[config.mk]
export PLATFORM = asap7
export DESIGN_NAME = cordic_phase_driver
export DESIGN_NICKNAME = d
export VERILOG_FILES = /design/src/rtl/cordic_phase_driver.sv
export SDC_FILE = /design/constraint.sdc
export NUM_CORES = 1
export LEC_CHECK = 0
export BUFFER_PORTS_ARGS = -buffer_cell BUFx2_ASAP7_75t_R
export CORE_ASPECT_RATIO = 0.5
export CORE_UTILIZATION = 37
export CORNER = BC
export CTS_CLUSTER_DIAMETER = 10
export DETAILED_ROUTE_END_ITERATION = 6
export RECOVER_POWER = 50
export SLEW_MARGIN = 25
export SYNTH_ARGS = -nofsm -noshare
export SYNTH_HDL_FRONTEND = slang
export SYNTH_SLANG_ARGS = --single-unit
[constraint.sdc]
# times in ps, capacitances in fF
create_clock -name CLK -period 640 [get_ports CLK]
set_input_delay 32 -clock CLK [delete_from_list [all_inputs] [get_ports CLK]]
set_output_delay 32 -clock CLK [all_outputs]
set_load 0.5 [all_outputs]
[src/rtl/cordic_phase_driver.sv]
// NCO-driven angle issuer for a rotation-mode CORDIC core, with credit-based flow control
// and a show-ahead result FIFO toward the downstream datapath.
module cordic_phase_driver #(
  parameter int unsigned PHASE_W    = 32,
  parameter int unsigned OUT_W      = 32,
  parameter int unsigned FIFO_DEPTH = 16
) (
  input  logic                          CLK,
  input  logic                          RST,
  input  logic                          ENABLE,
  input  logic [PHASE_W-1:0]            FREQ_WORD,
  input  logic                          FREQ_LOAD,
  input  logic [PHASE_W-1:0]            PHASE_OFFSET,
  input  logic                          PHASE_CLR,
  output logic [PHASE_W-1:0]            CORD_DIN_A,
  output logic                          CORD_DIN_VALID,
  input  logic                          CORD_RFD,
  input  logic                          CORD_DOUT_VALID,
  input  logic [OUT_W-1:0]              CORD_DOUT_X,
  input  logic [OUT_W-1:0]              CORD_DOUT_Y,
  output logic [OUT_W-1:0]              OUT_COS,
  output logic [OUT_W-1:0]              OUT_SIN,
  output logic                          OUT_VALID,
  input  logic                          OUT_READY,
  output logic [$clog2(FIFO_DEPTH):0]   INFLIGHT,
  output logic                          DRAINED,
  output logic                          ERR
);

  localparam int unsigned PTR_W = $clog2(FIFO_DEPTH);
  localparam int unsigned CNT_W = PTR_W + 1;

  logic [PHASE_W-1:0] freq_q;
  logic [PHASE_W-1:0] acc_q, acc_d;
  logic [PHASE_W-1:0] ang_q;
  logic               en_q;

  logic [CNT_W-1:0]   inflight_q, inflight_d;
  logic [CNT_W-1:0]   count_q, count_d;
  logic [PTR_W-1:0]   wr_ptr_q, rd_ptr_q;
  logic [CNT_W:0]     occupied;
  logic               err_q, err_d;

  logic [OUT_W-1:0]   cos_mem [FIFO_DEPTH];
  logic [OUT_W-1:0]   sin_mem [FIFO_DEPTH];

  logic               issue;
  logic               full;
  logic               empty;
  logic               push;
  logic               pop;

  // Every queued entry and every angle inside the core holds one FIFO slot in reserve.
  assign occupied = {1'b0, count_q} + {1'b0, inflight_q};
  assign issue    = en_q & CORD_RFD & (occupied < (CNT_W + 1)'(FIFO_DEPTH));

  assign full  = (count_q == CNT_W'(FIFO_DEPTH));
  assign empty = (count_q == '0);
  assign push  = CORD_DOUT_VALID & ~full;
  assign pop   = ~empty & OUT_READY;

  // ang_q is built from the next accumulator value so back-to-back issues see fresh phases.
  always_comb begin
    acc_d = acc_q;
    if (PHASE_CLR) begin
      acc_d = '0;
    end else if (issue) begin
      acc_d = acc_q + freq_q;
    end
  end

  always_ff @(posedge CLK or posedge RST) begin
    if (RST) begin
      freq_q <= '0;
      acc_q  <= '0;
      ang_q  <= '0;
      en_q   <= 1'b0;
    end else begin
      if (FREQ_LOAD) begin
        freq_q <= FREQ_WORD;
      end
      acc_q <= acc_d;
      ang_q <= acc_d + PHASE_OFFSET;
      en_q  <= ENABLE;
    end
  end

  always_comb begin
    inflight_d = inflight_q;
    unique case ({issue, CORD_DOUT_VALID})
      2'b10: inflight_d = inflight_q + CNT_W'(1);
      2'b01: begin
        if (inflight_q != '0) begin
          inflight_d = inflight_q - CNT_W'(1);
        end
      end
      default: inflight_d = inflight_q;
    endcase
  end

  always_comb begin
    count_d = count_q;
    unique case ({push, pop})
      2'b10:   count_d = count_q + CNT_W'(1);
      2'b01:   count_d = count_q - CNT_W'(1);
      default: count_d = count_q;
    endcase
  end

  // A result with nothing outstanding, or one arriving with no room, means the core misbehaved.
  always_comb begin
    err_d = err_q;
    if (CORD_DOUT_VALID && ((inflight_q == '0) || full)) begin
      err_d = 1'b1;
    end
  end

  always_ff @(posedge CLK or posedge RST) begin
    if (RST) begin
      inflight_q <= '0;
      count_q    <= '0;
      wr_ptr_q   <= '0;
      rd_ptr_q   <= '0;
      err_q      <= 1'b0;
    end else begin
      inflight_q <= inflight_d;
      count_q    <= count_d;
      err_q      <= err_d;
      if (push) begin
        wr_ptr_q <= wr_ptr_q + PTR_W'(1);
      end
      if (pop) begin
        rd_ptr_q <= rd_ptr_q + PTR_W'(1);
      end
    end
  end

  always_ff @(posedge CLK) begin
    if (push) begin
      cos_mem[wr_ptr_q] <= CORD_DOUT_X;
      sin_mem[wr_ptr_q] <= CORD_DOUT_Y;
    end
  end

  // Head is forced to zero when empty so the storage array needs no reset.
  always_comb begin
    OUT_COS = '0;
    OUT_SIN = '0;
    if (!empty) begin
      OUT_COS = cos_mem[rd_ptr_q];
      OUT_SIN = sin_mem[rd_ptr_q];
    end
  end

  assign CORD_DIN_A     = ang_q;
  assign CORD_DIN_VALID = issue;
  assign OUT_VALID      = ~empty;
  assign INFLIGHT       = inflight_q;
  assign DRAINED        = (inflight_q == '0) && empty;
  assign ERR            = err_q;

endmodule

Yosys cells after proc, flatten, opt, wreduce, memory -nomap -nowiden
Memories as Yosys holds them, arrays and structs flattened.
Cells that the tools add are included.
{ "classes": {"n_lt_le_gt_ge": 1, "n_mux": 9, "n_reduce_logical": 9, "bitwise": 6, "addsub": 9, "n_eq_ne": 6} }
{ "op_table": {"columns": ["op", "n"], "rows": [
  ["two-way mux 32 bit", 4],
  ["adder 32 bit", 2],
  ["case mux 5 bit (2 select lines)", 2],
  ["adder 5 x 1 -> 5 bit, second input constant", 2],
  ["logical NOT 5 bit", 2],
  ["subtractor 5 x 1 -> 5 bit, second input constant", 2],
  ["adder 4 x 1 -> 4 bit, second input constant", 2],
  ["adder 5 x 5 -> 6 bit", 1],
  ["< comparator 6 x 5 -> 1 bit, second input constant", 1],
  ["equality test 5 bit, second input constant", 1],
  ["two-way mux 5 bit", 1],
  ["nonzero test 5 bit", 1],
  ["bitwise AND 1 bit", 4],
  ["equality test 2 x 1 -> 1 bit, second input constant", 2],
  ["equality test 2 bit, second input constant", 2],
  ["nonzero test 2 bit", 2],
  ["logical AND 1 bit", 2],
  ["two-way mux 1 bit", 2],
  ["!= test 2 bit, second input constant", 1],
  ["NOT 1 bit", 2],
  ["AND reduction 2 bit", 1],
  ["logical OR 1 bit", 1]
]} }
{ "word_totals": {"elab_cells": 51, "memories": 2, "output_inout_bits": 105, "reg_bits": 116, "in_bits": 136, "mem_bits_rw": 1024} }
{ "memory_table": {"columns": ["name", "words", "word_bits", "read_ports", "rd_ports_with_merged_regs", "write_ports", "line_no", "rtl"], "rows": [
  ["cos_mem", 16, 32, 1, 0, 1, "44", "logic [OUT_W-1:0] cos_mem [FIFO_DEPTH];"],
  ["sin_mem", 16, 32, 1, 0, 1, "45", "logic [OUT_W-1:0] sin_mem [FIFO_DEPTH];"]
]} }

Longest topological paths before layout
Gate-level depths: netlist of the first run.
{ "logic_depth": {"ltp_word": 6, "depth_mapped": 19, "mapped_depth_nobuf": 17} }

Least setup slack after synthesis of the first run
Ideal clock, no wire load.
{ "synth_timing": {"kind": "flip-flop to flip-flop", "start": "register inflight_q[2], in the netlist INFLIGHT[2]", "end": "register ang_q[26], in the netlist CORD_DIN_A[26]", "path_buffers": 3, "setup_ps": 14.7, "stages_incl_launch_ff": 20, "required_ps": 625.3, "setup_slack_ps": 188.3, "arrival_ps": 437.0, "period_less_slack_ps": 451.7, "cell_sequence": "DFFASRHQNx1 > BUFx2 > AOI211x1 > OR5x1 > BUFx2 > OR4x1 > OA211x2 > BUFx2 > FAx1 > INVx1 > AO21x1 > AO21x1 > AO31x2 > AO32x1 > NAND3x1 > AND3x1 > OA211x2 > OA21x2 > OA21x2 > XNOR2x2"} }
{ "synth_via": {"elab_chain_cells": 6} }
{ "synth_lines": {"columns": ["item", "line_no", "rtl"], "rows": [
  ["start: declaration", "38", "logic [CNT_W-1:0] inflight_q, inflight_d;"],
  ["start signal: assignment", "126", "inflight_q <= inflight_d;"],
  ["adder 5 x 5 -> 6 bit", "54", "assign occupied = {1'b0, count_q} + {1'b0, inflight_q};"],
  ["< comparator 6 x 5 -> 1 bit", "55", "assign issue = en_q & CORD_RFD & (occupied < (CNT_W + 1)'(FIFO_DEPTH));"],
  ["bitwise AND 1 bit", "55", null],
  ["two-way mux 32 bit", "67", "end else if (issue) begin"],
  ["two-way mux 32 bit", "65", "if (PHASE_CLR) begin"],
  ["adder 32 bit", "83", "ang_q <= acc_d + PHASE_OFFSET;"],
  ["end signal: assignment", "83", null],
  ["end: declaration", "35", "logic [PHASE_W-1:0] ang_q;"]
]} }
No other way between the ends.
A chain may end at the register's enable or synchronous reset.

Final worst setup path of the first run
{ "layout_timing": {"start": "register count_q[3]", "end": "register ang_q[25], in the netlist CORD_DIN_A[25]"} }
{ "layout_via": {"elab_chain_cells": 6} }
{ "layout_lines": {"columns": ["item", "line_no", "rtl"], "rows": [
  ["start: declaration", "39", "logic [CNT_W-1:0] count_q, count_d;"],
  ["start signal: assignment", "127", "count_q <= count_d;"],
  ["adder 5 x 5 -> 6 bit", "54", null],
  ["< comparator 6 x 5 -> 1 bit", "55", null],
  ["bitwise AND 1 bit", "55", null],
  ["two-way mux 32 bit", "67", null],
  ["two-way mux 32 bit", "65", null],
  ["via acc_d[13]", "34", "logic [PHASE_W-1:0] acc_q, acc_d;"],
  ["adder 32 bit", "83", null]
]} }
The timed path passes the listed nets, and every way through them passes these cells.

==> flow_results.org, run 1 <==
** Status
- Outcome :: complete, but fails checks
- Failing checks :: max-capacitance violations, max-slew violations

** Timing
- Max-Slew Margin vs Limit :: -96.4%
- Worst-Margin Slew :: roughly 630 ps
- Across the routed clock network, the largest skew measured is roughly 12 ps.
- Worst Hold Margin :: just over 9 ps
- After routing, the total negative slack on setup checks comes to 0 ps.
- The worst path uses between 80% and 90% of the clock period.
- RSZ-0062 raised after global routing :: no
- Final worst path period need :: around 570 ps
- Highest Clock Rate :: roughly 1800 MHz
- Setup violations remaining at the end of the flow were counted as 0.
- Number of pins exceeding their max-slew limit in the final report :: around 420
- The final number of hold-violating endpoints came to 0.

** Cells and area
- Non-filler cells, final :: roughly 7.5k
- Most common cell after layout, fill and taps aside :: AO21x1_ASAP7_75t_R
- The repair_antennas step left the layout with diodes totalling 0.
- Area of the multi-input gates :: about 450 µm²
- In the final design database the tool counted between 7k and 8k nets.
- The area growth from synthesis to layout is 8.24%.
- Registers take roughly 340 µm².
- Highest-count cells in the layout ignoring fill and taps :: AO21x1_ASAP7_75t_R, NOR2x1_ASAP7_75t_R, DFFHQNx1_ASAP7_75t_R, BUFx2_ASAP7_75t_R, AND2x2_ASAP7_75t_R
- The filler cells instantiated in the layout total between 10k and 15k.
- Of the cells placed in the final design, the portion with a size suffix greater than 1 is a little under a third.

** Clock tree
- Root cell of the clock tree :: BUFx16f_ASAP7_75t_R
- Maximum clock insertion buffer count :: 3
- Clock Pin Slew Worst Setup and Hold Paths :: between 15 and 20 ps
- The clock tree synthesis step divided the H-tree into 2 levels.
- TritonCTS clock tree :: done
- Clock buffer count from CTS :: between 50 and 60
- Clock latency at the later pin of the worst-skew pair :: approximately 81 ps
- Counting every sink on the clock net gives about 1.1k.
- Setup repair bufs after CTS :: 0

** Routing
- Wire segments on M4 add up to around 1200 µm in the final route.
- Dividing the detail-routed wire length by the instance count gives 2.66 µm.
- Wl on M2 :: just under 9000 µm
- Residual antenna-violating net count after detailed routing :: 0
- Max Used Layer :: M5
- After detailed routing, the number of vias per cell comes to 7.90.
- The final layout contains routed wiring with a total length of ~20,000 µm.
- Vias after detailed routing :: just under 60k
- Wire segments on M3 add up to 9520 µm in the final route.
- DRC violation total after the first TritonRoute iteration :: 1,103
- Number of search-and-repair iterations in the first detailed-routing pass :: 4
- In the routed design, unresolved DRC markers number 0.

** Power
- The analysis attributes to cell leakage a power of approximately 560 nW.
- Net switching is between 30% and 40% of the power.
- Of the total power, the clock network draws approximately 15%.
- The internal portion of the total power is between 0.01 and 0.015 W.
- In this run, flip-flops and latches consume around 37% of the power.
- Combinational logic is responsible for 47.7% of the overall power.
- Pwr Density :: between 15,000 and 20,000 nW/µm²
- Psw :: 0.00550 W
- Worst ir drop on vdd :: roughly 7100 µV

** Synthesis
- For this run, the leading register cell type out of synthesis is DFFHQNx1_ASAP7_75t_R.
- Post-synthesis cell area :: 851 µm²
- Post-synthesis register bit count :: ~1.1k
- Number of warning messages in the yosys log :: 1
- Register area share after synthesis :: about two fifths
- In the synthesized netlist, the number of instances is 6,637.
- The average instance in the mapped netlist occupies 0.128 µm².
- In the synthesized netlist the async set-or-reset flop fraction comes to between 10% and 20%.
- Count of distinct cell types in the synthesized netlist :: 55

** Floorplanning
- Site Rows :: ~130
- The die is approximately 36 µm tall.
- The core region is 2290 µm².
- The floorplan step set the die width to about 70 µm.
- Die area :: 2510 µm²
- I/O pins :: between 200 and 250
- Once the floorplan was initialized, standard cells occupied a little under two fifths of the core.

** GRT
- Pin count of the biggest net entering global routing :: 108
- Global-route wire length before repair :: a little under 30,000 µm
- For this run, the total global-route usage over all layers was measured as just over 9%.
- The number of global-route vias before repair was around 52k.
- Summed over all layers, the global routing overflow is 0.

** Critical path
- Traced cell by cell, the critical path runs through AO211x2 -> AND5x2 -> NAND2x2 -> INVx1 -> AND4x1 -> AOI211x1 -> NAND2x1 -> INVx1 -> XNOR2x1 -> OR4x1 -> OR4x1 -> OA221x2 -> OAI21x1 -> AO21x1 -> XOR2x2 -> BUFx2.
- Slowest library cell on the worst path :: INVx1_ASAP7_75t_R
- Of all nets on the critical path, the largest fanout is 39.
- Critical Path Start Type :: register
- Kind of critical path :: reg -> reg
- Cells on worst reg2reg path :: 16
- Worst setup path startpoint :: count_q[3]$_DFFE_PP0P_
- For the worst setup path, the data required time is 701 ps.
- Arrival time of data at the critical path endpoint :: 630 ps
- Source of the worst register-to-register timing path :: count_q[3]$_DFFE_PP0P_
- The largest single stage delay on the critical path is between 90 and 100 ps.
- STA classifies the critical path endpoint as a register.

** Place
- Port buffering added 240 buffers.
- Routability congestion estimate :: roughly 0.57
- Including well taps, the total number of placed cells is between 6k and 7k.
- Detailed placement ended at an HPWL of about 12,000 µm.

** Job
- Max-cap violations in this run came to 8.

** Min path
- Hold Startpoint :: CORD_DOUT_X[11]
- Min-Delay Path Depth :: 4
- Classification of the worst-slack hold path :: in -> reg
worst max-delay path, delay by kind of cell (launching register included):
family	cells	cell delay, ps
and+or+nand+nor	6	190
buffers and inverters	3	131
AOI/OAI and AO/OA	5	108
DFF	1	65
xor gates and xnor gates	2	48
cell usage after synthesis, types with 2 or more instances:
cell / instances / area, µm²
OR2x2_ASAP7_75t_R: 34 / 2.97
AO211x2_ASAP7_75t_R: 16 / 3.73
DFFHQNx1_ASAP7_75t_R: 1024 / 299
AO221x1_ASAP7_75t_R: 9 / 1.31
FAx1_ASAP7_75t_R: 6 / 1.22
AO21x2_ASAP7_75t_R: 3 / 0.306
OA211x2_ASAP7_75t_R: 276 / 32.2
DFFASRHQNx1_ASAP7_75t_R: 116 / 44.0
AND4x1_ASAP7_75t_R: 48 / 4.90
AO32x1_ASAP7_75t_R: 7 / 0.816
XOR2x2_ASAP7_75t_R: 53 / 8.50
AOI21x1_ASAP7_75t_R: 22 / 2.57
AO31x2_ASAP7_75t_R: 8 / 1.87
BUFx6f_ASAP7_75t_R: 7 / 1.02
AO21x1_ASAP7_75t_R: 1471 / 129
NAND2x1_ASAP7_75t_R: 233 / 20.4
XNOR2x1_ASAP7_75t_R: 5 / 0.875
NOR2x1_ASAP7_75t_R: 1067 / 93.3
BUFx2_ASAP7_75t_R: 582 / 42.4
AO22x1_ASAP7_75t_R: 2 / 0.262
AO33x2_ASAP7_75t_R: 2 / 0.292
OA22x2_ASAP7_75t_R: 8 / 1.17
OR3x1_ASAP7_75t_R: 54 / 4.72
AND5x2_ASAP7_75t_R: 2 / 0.583
INVx1_ASAP7_75t_R: 252 / 11.0
MAJx2_ASAP7_75t_R: 39 / 5.12
AND2x2_ASAP7_75t_R: 452 / 39.5
AOI211x1_ASAP7_75t_R: 20 / 3.50
AND3x1_ASAP7_75t_R: 56 / 4.90
OR4x1_ASAP7_75t_R: 46 / 4.69
OAI22x1_ASAP7_75t_R: 7 / 1.02
BUFx3_ASAP7_75t_R: 12 / 1.05
NOR3x1_ASAP7_75t_R: 10 / 1.60
AND5x1_ASAP7_75t_R: 11 / 1.28
NAND3x1_ASAP7_75t_R: 9 / 1.44
OA31x2_ASAP7_75t_R: 8 / 1.75
OA33x2_ASAP7_75t_R: 2 / 0.292
AOI22x1_ASAP7_75t_R: 8 / 1.17
OAI21x1_ASAP7_75t_R: 286 / 33.4
OR5x1_ASAP7_75t_R: 17 / 1.98
XNOR2x2_ASAP7_75t_R: 67 / 10.7
AOI221x1_ASAP7_75t_R: 6 / 1.22
OA21x2_ASAP7_75t_R: 260 / 26.5
BUFx4_ASAP7_75t_R: 2 / 0.204
INVx2_ASAP7_75t_R: 2 / 0.117
sequential cells by signal, indices dropped and copies added, names as in the netlist:
register	count
CORD_DIN_A	32
wr_ptr_q	4
sin_mem	512
en_q	1
count_q	5
cos_mem	512
INFLIGHT	5
acc_q	32
rd_ptr_q	4
ERR	1
freq_q	32
what timing repair did:
action,4_1_cts,5_1_grt
gates resized for setup,0,0
endpoints found under the hold margin,1169,0
endpoints found under the setup margin,0,0
hold buffers,514,0
metal layers:
metal / vias up / track usage [%]
M4: 314 / 1.18
M6: 0 / 0
M7: - / 0
M3: 2327 / 19.1
M2: 33300 / 23.2
M5: 0 / 1.27
M1: 23100 / -
path summary, 6_finish.rpt:
check / to / slack [ps]
worst min register to register: sin_mem[6][19]$_DFFE_PP_ / 48
worst max register to register: CORD_DIN_A[25]$_DFF_PP0_ / 70
max in group asynchronous: acc_q[16]$_DFF_PP0_ / 357
min in group asynchronous: INFLIGHT[1]$_DFFE_PP0P_ / 76
worst min-delay path: cos_mem[3][11]$_DFFE_PP_ / 9
worst max-delay path: CORD_DIN_A[25]$_DFF_PP0_ / 70
cells by family after synthesis:
kind of cell | after synthesis | share of synthesized area, %
xor+xnor | 125 | 2.37
fa+ha+maj | 45 | 0.746
other cells | 1 | 0.00514
simple gates | 2043 | 21.5
buf+inv | 859 | 6.59
compound gates | 2424 | 28.5
flops | 1140 | 40.3
power groups by stage:
stage / registers [W] / clock network, W / logic [W]
global route: 0.00627 / 0.00257 / 0.00828
detailed placement: 0.00629 / 0 / 0.00766
CTS: 0.00620 / 0.00250 / 0.00786
floorplan: 0.00612 / 0 / 0.00681
global placement: 0.00629 / 0 / 0.00765
finish: 0.00619 / 0.00248 / 0.00790
metrics by stage:
step           util, %  cell area, µm²  power [W]  setup slack [ps]
2_1_floorplan        -             856     0.0129               188
3_3_place_gp      37.2             851     0.0139               156
3_5_place_dp      37.2             851     0.0139               152
4_1_cts           40.3             922     0.0166               101
5_1_grt           40.3             921     0.0171              53.3
6_report          40.3             921     0.0166              70.2
layout make-up:
class | count | area share (%)
clock buffer | 86 | 3.25
clock inverter | 16 | 0.424
inverter | 255 | 1.23
multi-input combinational | 4637 | 49.1
sequential | 1140 | 37.2
tap | 377 | 1.19
tie | 116 | 0.551
timing repair buffer | 843 | 7.08
Power figures use the tool's default switching activity.
==> run 2, diff against run 1 <==
--- a/config.mk
+++ b/config.mk
@@ -7,7 +7,7 @@
 export LEC_CHECK = 0
 export BUFFER_PORTS_ARGS = -buffer_cell BUFx2_ASAP7_75t_R
 export CORE_ASPECT_RATIO = 0.5
-export CORE_UTILIZATION = 37
+export CORE_UTILIZATION = 40
 export CORNER = BC
 export CTS_CLUSTER_DIAMETER = 10
 export DETAILED_ROUTE_END_ITERATION = 6
==> run 2 against run 1 <==
  * The run still ends with max-capacitance violations, max-slew violations unresolved
  * Utilization increased by 3.4 points
  * Non-clock buffer count increased by 28
  * Cell count increased by 0.16%
  * Die area decreased by 7.2%
  * Worst setup slack improved by 0.63 ps
  * Highest routed layer unchanged
==> flow_results.org, run 2 (synthesis gave the netlist of run 1 again) <==
** Status
- Outcome :: complete, but fails checks (unchanged)
- Failing checks: max-capacitance violations, max-slew violations (unchanged).

** Timing
- The ratio of final minimum period to clock period was 88.9% (was 89.0%).
- Setup violation total in the final timing report :: 0 (unchanged)
- Highest Clock Rate :: 1760 MHz (was 1750 MHz)
- The summed negative setup slack over all endpoints came to 0 ps (unchanged).
- RSZ-0062 raised after global routing :: no (unchanged)
- The final number of hold-violating endpoints is 0 (unchanged).
- Number of pins exceeding their max-slew limit in the final report :: 604 (was 415)
- The worst slew margin relative to its limit was -99.6% (was -96.4%).
- Fin Clk Skew :: 9.63 ps (was 11.9 ps)
- The transition time of the tightest slew-check pin was 639 ps (was 628 ps).
- The minimum clock period was 569 ps (was 570 ps).

** Clock tree
- Clock latency at the later pin of the worst-skew pair :: 79 ps (was 81 ps)
- The cell at the root of the clock tree is BUFx16f_ASAP7_75t_R (unchanged).
- Setup repair bufs after CTS :: 0 (unchanged)
- The number of clock sinks is 1,140 (unchanged).
- The number of gates resized after CTS came to 0 (unchanged).
- Level count of the clock H-tree :: 2 (unchanged)
- The number of buffers between clock root and the deepest sink was 3 (unchanged).
- Post-cts hold buffer count :: 530 (was 514)
- TritonCTS clock tree :: done (unchanged)
- Clock Pin Slew Worst Setup and Hold Paths :: 16 ps (was 19 ps)
- Clock buffer count from CTS :: 55 (was 57)

** Routing
- DRC violation total after the first TritonRoute iteration :: 1,209 (was 1,103)
- Routed WL :: 19,400 µm (was 19,900 µm)
- Residual antenna-violating net count after detailed routing :: 0 (unchanged)
- Detailed-route wire length per cell :: 2.59 µm (was 2.66 µm)
- The via count came to 59.0k (about the same).
- The first-pass iteration count of the detailed router is 4 (unchanged).
- The vias per cell is 7.89 (was 7.90).
- The remaining routing DRC violations is 0 (unchanged).

** Floorplanning
- Die area :: 2330 µm² (was 2510 µm²)
- Site Rows :: 120 (was 125)
- Starting Density :: 40.3% (was 37.2%)
- The vertical die dimension came to 34.6 µm (was 35.9 µm).
- The number of primary I/O pins is 241 (unchanged).
- Core ar. :: 2110 µm² (was 2290 µm²)
- Die X-Extent :: 67.2 µm (was 69.8 µm)

** Critical path
- The kind of cell adding the most delay to the critical path is simple AND/OR/NAND/NOR gates (unchanged).
- Source of the worst register-to-register timing path :: INFLIGHT[2]$_DFFE_PP0P_ (was count_q[3]$_DFFE_PP0P_)
- The delay of the slowest cell on the worst path was 97 ps (was 100 ps).
- Slowest library cell on the worst path :: INVx1_ASAP7_75t_R (unchanged)
- Arrival time of data at the critical path endpoint :: 629 ps (was 630 ps)
- The maximum net fanout on the critical path came to 39 (unchanged).
- Worst-path cell chain :: AO211x2 -> AND5x2 -> NAND2x2 -> INVx1 -> AND3x1 -> AOI211x1 -> NAND2x1 -> INVx2 -> XNOR2x1 -> OR4x1 -> OR4x1 -> OA221x2 -> OA21x2 -> OA22x2 -> XNOR2x1 -> BUFx2 (was AO211x2 -> AND5x2 -> NAND2x2 -> INVx1 -> AND4x1 -> AOI211x1 -> NAND2x1 -> INVx1 -> XNOR2x1 -> OR4x1 -> OR4x1 -> OA221x2 -> OAI21x1 -> AO21x1 -> XOR2x2 -> BUFx2)
- The worst reg-to-reg path cell count was 16 (unchanged).
- Critical Path Start Type :: register (unchanged)
- Kind of capture point of the worst setup path :: register (unchanged)
- The count of buffering cells on the critical path with inverters included came to 3 (unchanged).
- Worst Path Required :: 699 ps (was 701 ps)
- Reg-to-reg setup timing slack :: 71 ps (was 70 ps)
- Reg-to-reg critical path endpoint :: CORD_DIN_A[31]$_DFF_PP0_ (was CORD_DIN_A[25]$_DFF_PP0_)
- The category of the critical setup timing path is reg -> reg (unchanged).

** Cells and area
- Post-route standard cell area excluding fillers :: 922 µm² (was 921 µm²)
- Area used by sequential logic in the layout :: 343 µm² (unchanged)
- Registers with the highest flip-flop counts :: cos_mem (512), sin_mem (512) (unchanged)
- Highest-count cells in the layout ignoring fill and taps :: AO21x1_ASAP7_75t_R, NOR2x1_ASAP7_75t_R, DFFHQNx1_ASAP7_75t_R, BUFx2_ASAP7_75t_R, AND2x2_ASAP7_75t_R (unchanged)
- The fraction of layout cells with a size suffix above 1 was 31.1% (was 30.8%).
- Area delta synth->final :: 8.33% (was 8.24%)
- The most common cell after layout, fill and taps aside is AO21x1_ASAP7_75t_R (unchanged).
- Area of the multi-input gates :: 452 µm² (about the same)
- The filler-free cell count of the finished design was 7,482 (was 7,470).
- The number of nets in the final layout came to 7,218 (was 7,192).
- The number of fillers in the final layout is 10.8k (was 11.2k).
- # diodes :: 0 (unchanged)

** GRT
- GR Overflow Total :: 0 (unchanged)
- The number of global-route vias before repair came to 52.1k (was 52.3k).
- Pin count of the biggest net entering global routing :: 183 (was 108)
- Total global routing track utilization :: 9.69% (was 9.25%)
- The first-pass GRT wire length is 29,100 µm (was 29,700 µm).

** Job
- Max-Cap Viols :: 9 (was 8)

** Min path
- Classification of the worst-slack hold path :: in -> reg (unchanged)
- Destination of the worst hold path :: cos_mem[11][15]$_DFFE_PP_ (was cos_mem[3][11]$_DFFE_PP_)
- The hold-critical path depth was 4 (unchanged).
- Hold Startpoint :: CORD_DOUT_X[15] (was CORD_DOUT_X[11])

** Place
- Post-Place Cell Area :: 850 µm² (was 851 µm²)
- DP Cell Count :: 6,839 (was 6,848)
- Port bufs :: 240 (unchanged)
- The global placer's final weighted congestion was 0.565 (was 0.567).
- DPL Wire Length :: 11,200 µm (was 11,500 µm)

** Power
- The leakage power summed over all cells is 556 nW (about the same).
- Pwr Density :: 17,900 nW/µm² (was 18,000 nW/µm²)
- Worst ir drop on vdd :: 5740 µV (was 7140 µV)
-- run 2: cell types whose count changed in the layout (fill, tap and decap cells not counted), sizes merged --
cell	previous run	this run
CKINVDC	6	7
INV	265	271
BUF	929	949
-- run 2: layout make-up --
type                    instances  share of cell area, %
well taps                     362                   1.15
tie cells                     116                  0.551
flip-flops and latches       1140                   37.2
clock inverters                23                  0.460
repair buffers                871                   7.43
clock buffers                  78                   2.99
inverters                     255                   1.22
multi-input cells            4637                   49.0
-- run 2: power breakdown --
group          total (W)  switching, W  internal (W)
Clock            0.00235       0.00102       0.00133
Combinational    0.00796       0.00342       0.00453
Sequential       0.00616       0.00102       0.00514
Total             0.0165       0.00546        0.0110
-- run 2: metrics by stage --
stage               worst slack, ps  utilization [%]  hold slack [ps]  power (W)
floorplan                       188                -             22.0     0.0129
global placement                155             40.3             33.3     0.0139
detailed placement              153             40.3             33.3     0.0140
CTS                             115             43.6           0.0208     0.0164
global route                   60.9             43.6             4.32     0.0170
finish                         70.8             43.6             13.5     0.0165
-- run 2: worst max-delay path by stage --
stage | depth (start not counted) | from | slack, ps | end
CTS | 6 | rd_ptr_q[1]$_DFFE_PP0P_ | 115 | OUT_SIN[8]
global route | 16 | INFLIGHT[2]$_DFFE_PP0P_ | 61 | CORD_DIN_A[31]$_DFF_PP0_
finish | 16 | INFLIGHT[2]$_DFFE_PP0P_ | 71 | CORD_DIN_A[31]$_DFF_PP0_
floorplan | 19 | INFLIGHT[2]$_DFFE_PP0P_ | 188 | CORD_DIN_A[26]$_DFF_PP0_
detailed placement | 15 | count_q[3]$_DFFE_PP0P_ | 153 | CORD_DIN_A[31]$_DFF_PP0_
global placement | 15 | count_q[3]$_DFFE_PP0P_ | 155 | CORD_DIN_A[31]$_DFF_PP0_
-- run 2: worst min-delay path: cells and delay by family --
kind,cells,cell delay (ps)
AO/OA/AOI/OAI,1,21
buffers and inverters,3,47
-- run 2: metal layers --
layer | vias to the layer above | routed length [µm] | track usage [%]
M4 | 304 | 1130 | 1.20
M7 | - | 0 | 0
M1 | 23100 | - | -
M2 | 33300 | 8620 | 24.8
M5 | 0 | 366 | 1.27
M3 | 2300 | 9250 | 19.8
M6 | 0 | 0 | 0
==> run 3, diff against run 2 <==
==> constraint.sdc (replaced) <==
# times in ps, capacitances in fF
create_clock -name CLK -period 640 [get_ports CLK]
set_input_delay 32 -clock CLK [delete_from_list [all_inputs] [get_ports CLK]]
set_output_delay 32 -clock CLK [all_outputs]
set_load 2 [all_outputs]
==> run 3 against run 2 <==
  * The run still ends with max-capacitance violations, max-slew violations unresolved
  * Critical path depth unchanged
  * Fmax increased by 0.35%
  * Worst setup slack improved by 2.0 ps
  * Sequential power about the same
  * Wire length decreased by 0.58%
  * Flip-flop and latch count unchanged
  * Critical path type unchanged
  * Largest cell class unchanged
  * Largest power group unchanged
==> flow_results.org, run 3 (synthesis gave the netlist of run 1 again) <==
** Cells and area
- The filler-free cell count of the finished design was 7,507 (was 7,482).
- Registers with the highest flip-flop counts: cos_mem (512), sin_mem (512) (unchanged).
- Highest-count cells in the layout ignoring fill and taps :: AO21x1_ASAP7_75t_R, NOR2x1_ASAP7_75t_R, DFFHQNx1_ASAP7_75t_R, BUFx2_ASAP7_75t_R, AND2x2_ASAP7_75t_R (unchanged)
- Area delta synth->final :: 8.67% (was 8.33%)
- The number of fillers in the final layout came to 10.7k (was 10.8k).
- The number of nets in the final layout is 7,245 (was 7,218).
- Post-route standard cell area excluding fillers :: 924 µm² (was 922 µm²)
- The most common cell after layout, fill and taps aside is AO21x1_ASAP7_75t_R (unchanged).
- The fraction of layout cells with a size suffix above 1 was 31.3% (was 31.1%).
- The antenna diode count is 0 (unchanged).

** Floorplanning
- The width of the die came to 67.2 µm (unchanged).
- The number of primary I/O pins came to 241 (unchanged).
- The floorplan die area came to 2330 µm² (unchanged).
- The starting density of the core is 40.3% (unchanged).
- The number of rows created at floorplan came to 120 (unchanged).
- The vertical die dimension is 34.6 µm (unchanged).
- Core ar. :: 2110 µm² (unchanged)

** GRT
- M4 track utilization from global routing :: 1.18% (was 1.20%)
- The layer with the highest usage is M2 (unchanged).
- The M2 layer usage reported by global route was 24.6% (was 24.8%).
- The M3 usage is 19.8% (about the same).
- Total global routing track utilization :: 9.66% (was 9.69%)
- GR Overflow Total :: 0 (unchanged)
- The maximum number of pins on one net before global-route repair came to 128 (was 183).
- The first-pass GRT wire length is 29,000 µm (was 29,100 µm).
- Via count of the first global-routing pass :: 52.1k (about the same)

** Min path
- The classification of the worst-slack hold path was in -> reg (unchanged).

** Critical path
- The endpoint class of the critical path is a register (unchanged).
- The maximum net fanout on the critical path was 39 (unchanged).
- The category of the critical setup timing path is reg -> reg (unchanged).
- The required time of the critical path was 699 ps (about the same).
- The startpoint type of the worst setup path is a register (unchanged).
- Arrival time of data at the critical path endpoint :: 626 ps (was 629 ps)

** Clock tree
- TritonCTS clock tree :: done (unchanged)
- Clock buffer count from CTS :: 56 (was 55)
- Level count of the clock H-tree :: 2 (unchanged)
- Clock latency at the later pin of the worst-skew pair :: 80 ps (was 79 ps)
- Clock Pin Slew Worst Setup and Hold Paths :: 20 ps (was 16 ps)
- The number of gates resized after CTS was 0 (unchanged).
- Maximum clock insertion buffer count :: 3 (unchanged)
- Setup repair bufs after CTS :: 0 (unchanged)
- The number of hold-repair buffers added at the cts stage was 559 (was 530).
- Root cell of the clock tree :: BUFx16f_ASAP7_75t_R (unchanged)
- Sinks on Clock Net :: 1,140 (unchanged)

** Routing
- The vias per cell was 7.91 (was 7.89).
- The remaining routing DRC violations was 0 (unchanged).
- Detailed-route wire length per cell :: 2.56 µm (was 2.59 µm)
- Routed WL :: 19,300 µm (was 19,400 µm)
- DRC violation total after the first TritonRoute iteration :: 1,122 (was 1,209)
- Vias after detailed routing :: 59.4k (was 59.0k)
- Number of search-and-repair iterations in the first detailed-routing pass :: 4 (unchanged)
- Residual antenna-violating net count after detailed routing :: 0 (unchanged)

** Timing
- The worst slew margin relative to its limit was -70.3% (was -99.6%).
- Fin Clk Skew :: 11.5 ps (was 9.63 ps)
- Final worst path period need :: 567 ps (was 569 ps)
- The achievable clock frequency is 1760 MHz (about the same).
- Number of pins exceeding their max-slew limit in the final report :: 587 (was 604)
- Setup violation total in the final timing report :: 0 (unchanged)
- Least setup slack across all paths after layout :: 72.7 ps (was 70.8 ps)
- The ratio of final minimum period to clock period came to 88.6% (was 88.9%).
- RSZ-0062 raised after global routing :: no (unchanged)
- Number of failing hold endpoints at the final stage :: 0 (unchanged)
- The transition time of the tightest slew-check pin was 545 ps (was 639 ps).
- Post-Route Setup TNS :: 0 ps (unchanged)

** Power
- The leakage power summed over all cells is 558 nW (was 556 nW).
- The maximum ir drop on the vdd rail was 6850 µV (was 5740 µV).
- The switching power came to 0.00559 W (was 0.00546 W).
- The sequential group share of total power was 36.9% (was 37.4%).
- Pwr Density :: 18,000 nW/µm² (was 17,900 nW/µm²)
- Part of the total power dissipated in the clock network :: 14.7% (was 14.2%)
- Internal power component :: 0.0111 W (was 0.0110 W)
- Sw Ratio :: 33.5% (was 33.2%)
- The part of the power in combinational logic is 48.4% (was 48.3%).
- Overall power :: 0.0167 W (was 0.0165 W)

** Place
- The number of cells after detailed placement is 6,839 (unchanged).
- The count of buffers from port buffering is 240 (unchanged).
- DPL Wire Length :: 11,200 µm (about the same)
- The post-placement cell area is 851 µm² (was 850 µm²).
- Pre-CTS WS :: 152 ps (was 153 ps)
- Routability congestion estimate :: 0.562 (was 0.565)

** Job
- Max-Cap Viols :: 9 (unchanged)

** Status
- Failing checks: max-capacitance violations, max-slew violations (unchanged).
- Outcome: complete, but fails checks (unchanged).
-- run 3: area by class of cell --
class / instances / area [µm²] / area share [%]
Sequential cell: 1140 / 343 / 37.1
Tap cell: 362 / 10.6 / 1.14
Clock buffer: 86 / 29.7 / 3.21
Inverter: 255 / 11.3 / 1.22
Multi-Input combinational cell: 4637 / 452 / 48.9
Clock inverter: 14 / 4.02 / 0.435
Timing Repair Buffer: 897 / 69.4 / 7.51
Tie cell: 116 / 5.07 / 0.549
-- run 3: worst max-delay path, cell delays in order (launching register included) --
cell,delay (ps)
DFFASRHQNx1_ASAP7_75t_R,66
AO211x2_ASAP7_75t_R,34
AND5x2_ASAP7_75t_R,51
NAND2x2_ASAP7_75t_R,10
INVx1_ASAP7_75t_R,99
AND3x1_ASAP7_75t_R,41
AOI211x1_ASAP7_75t_R,20
NAND2x1_ASAP7_75t_R,25
INVx2_ASAP7_75t_R,13
XNOR2x1_ASAP7_75t_R,22
OR4x1_ASAP7_75t_R,29
OR4x1_ASAP7_75t_R,29
OA221x2_ASAP7_75t_R,29
OA21x2_ASAP7_75t_R,22
OA22x2_ASAP7_75t_R,21
XNOR2x1_ASAP7_75t_R,8
BUFx2_ASAP7_75t_R,13
-- run 3: through the flow --
stage                     utilization, %  hold WS [ps]
after floorplan                        -          22.0
after global placement              40.3          33.2
after detailed placement            40.3          33.2
after CTS                           43.8        0.0779
after global routing                43.8          7.99
final                               43.8          13.8
-- run 3: path summary, 6_finish.rpt --
path / startpoint / to / slack (ps) / depth (start not counted)
setup reg to reg: INFLIGHT[2]$_DFFE_PP0P_ / CORD_DIN_A[31]$_DFF_PP0_ / 73 / 16
max in group asynchronous: RST / CORD_DIN_A[31]$_DFF_PP0_ / 344 / 6
setup / recovery: INFLIGHT[2]$_DFFE_PP0P_ / CORD_DIN_A[31]$_DFF_PP0_ / 73 / 16
min in group asynchronous: RST / ERR$_DFFE_PP0P_ / 95 / 5
hold reg to reg: sin_mem[14][6]$_DFFE_PP_ / sin_mem[14][6]$_DFFE_PP_ / 49 / 2
hold / removal: CORD_DOUT_Y[6] / sin_mem[7][6]$_DFFE_PP_ / 14 / 5
-- run 3: power by group through the flow --
stage | Sequential, W | Clock, W | Combinational [W]
floorplan | 0.00612 | 0 | 0.00693
global placement | 0.00626 | 0 | 0.00778
detailed placement | 0.00626 | 0 | 0.00781
CTS | 0.00617 | 0.00248 | 0.00801
global route | 0.00624 | 0.00255 | 0.00845
finish | 0.00616 | 0.00245 | 0.00807
-- run 3: layer usage --
| metal | vias to the layer above | wire length (µm) |
|---|---|---|
| M2 | 33500 | 8540 |
| M1 | 23200 | - |
| M6 | 0 | 0 |
| M4 | 319 | 1120 |
| M3 | 2441 | 9210 |
| M7 | - | 0 |
| M5 | 2 | 388 |
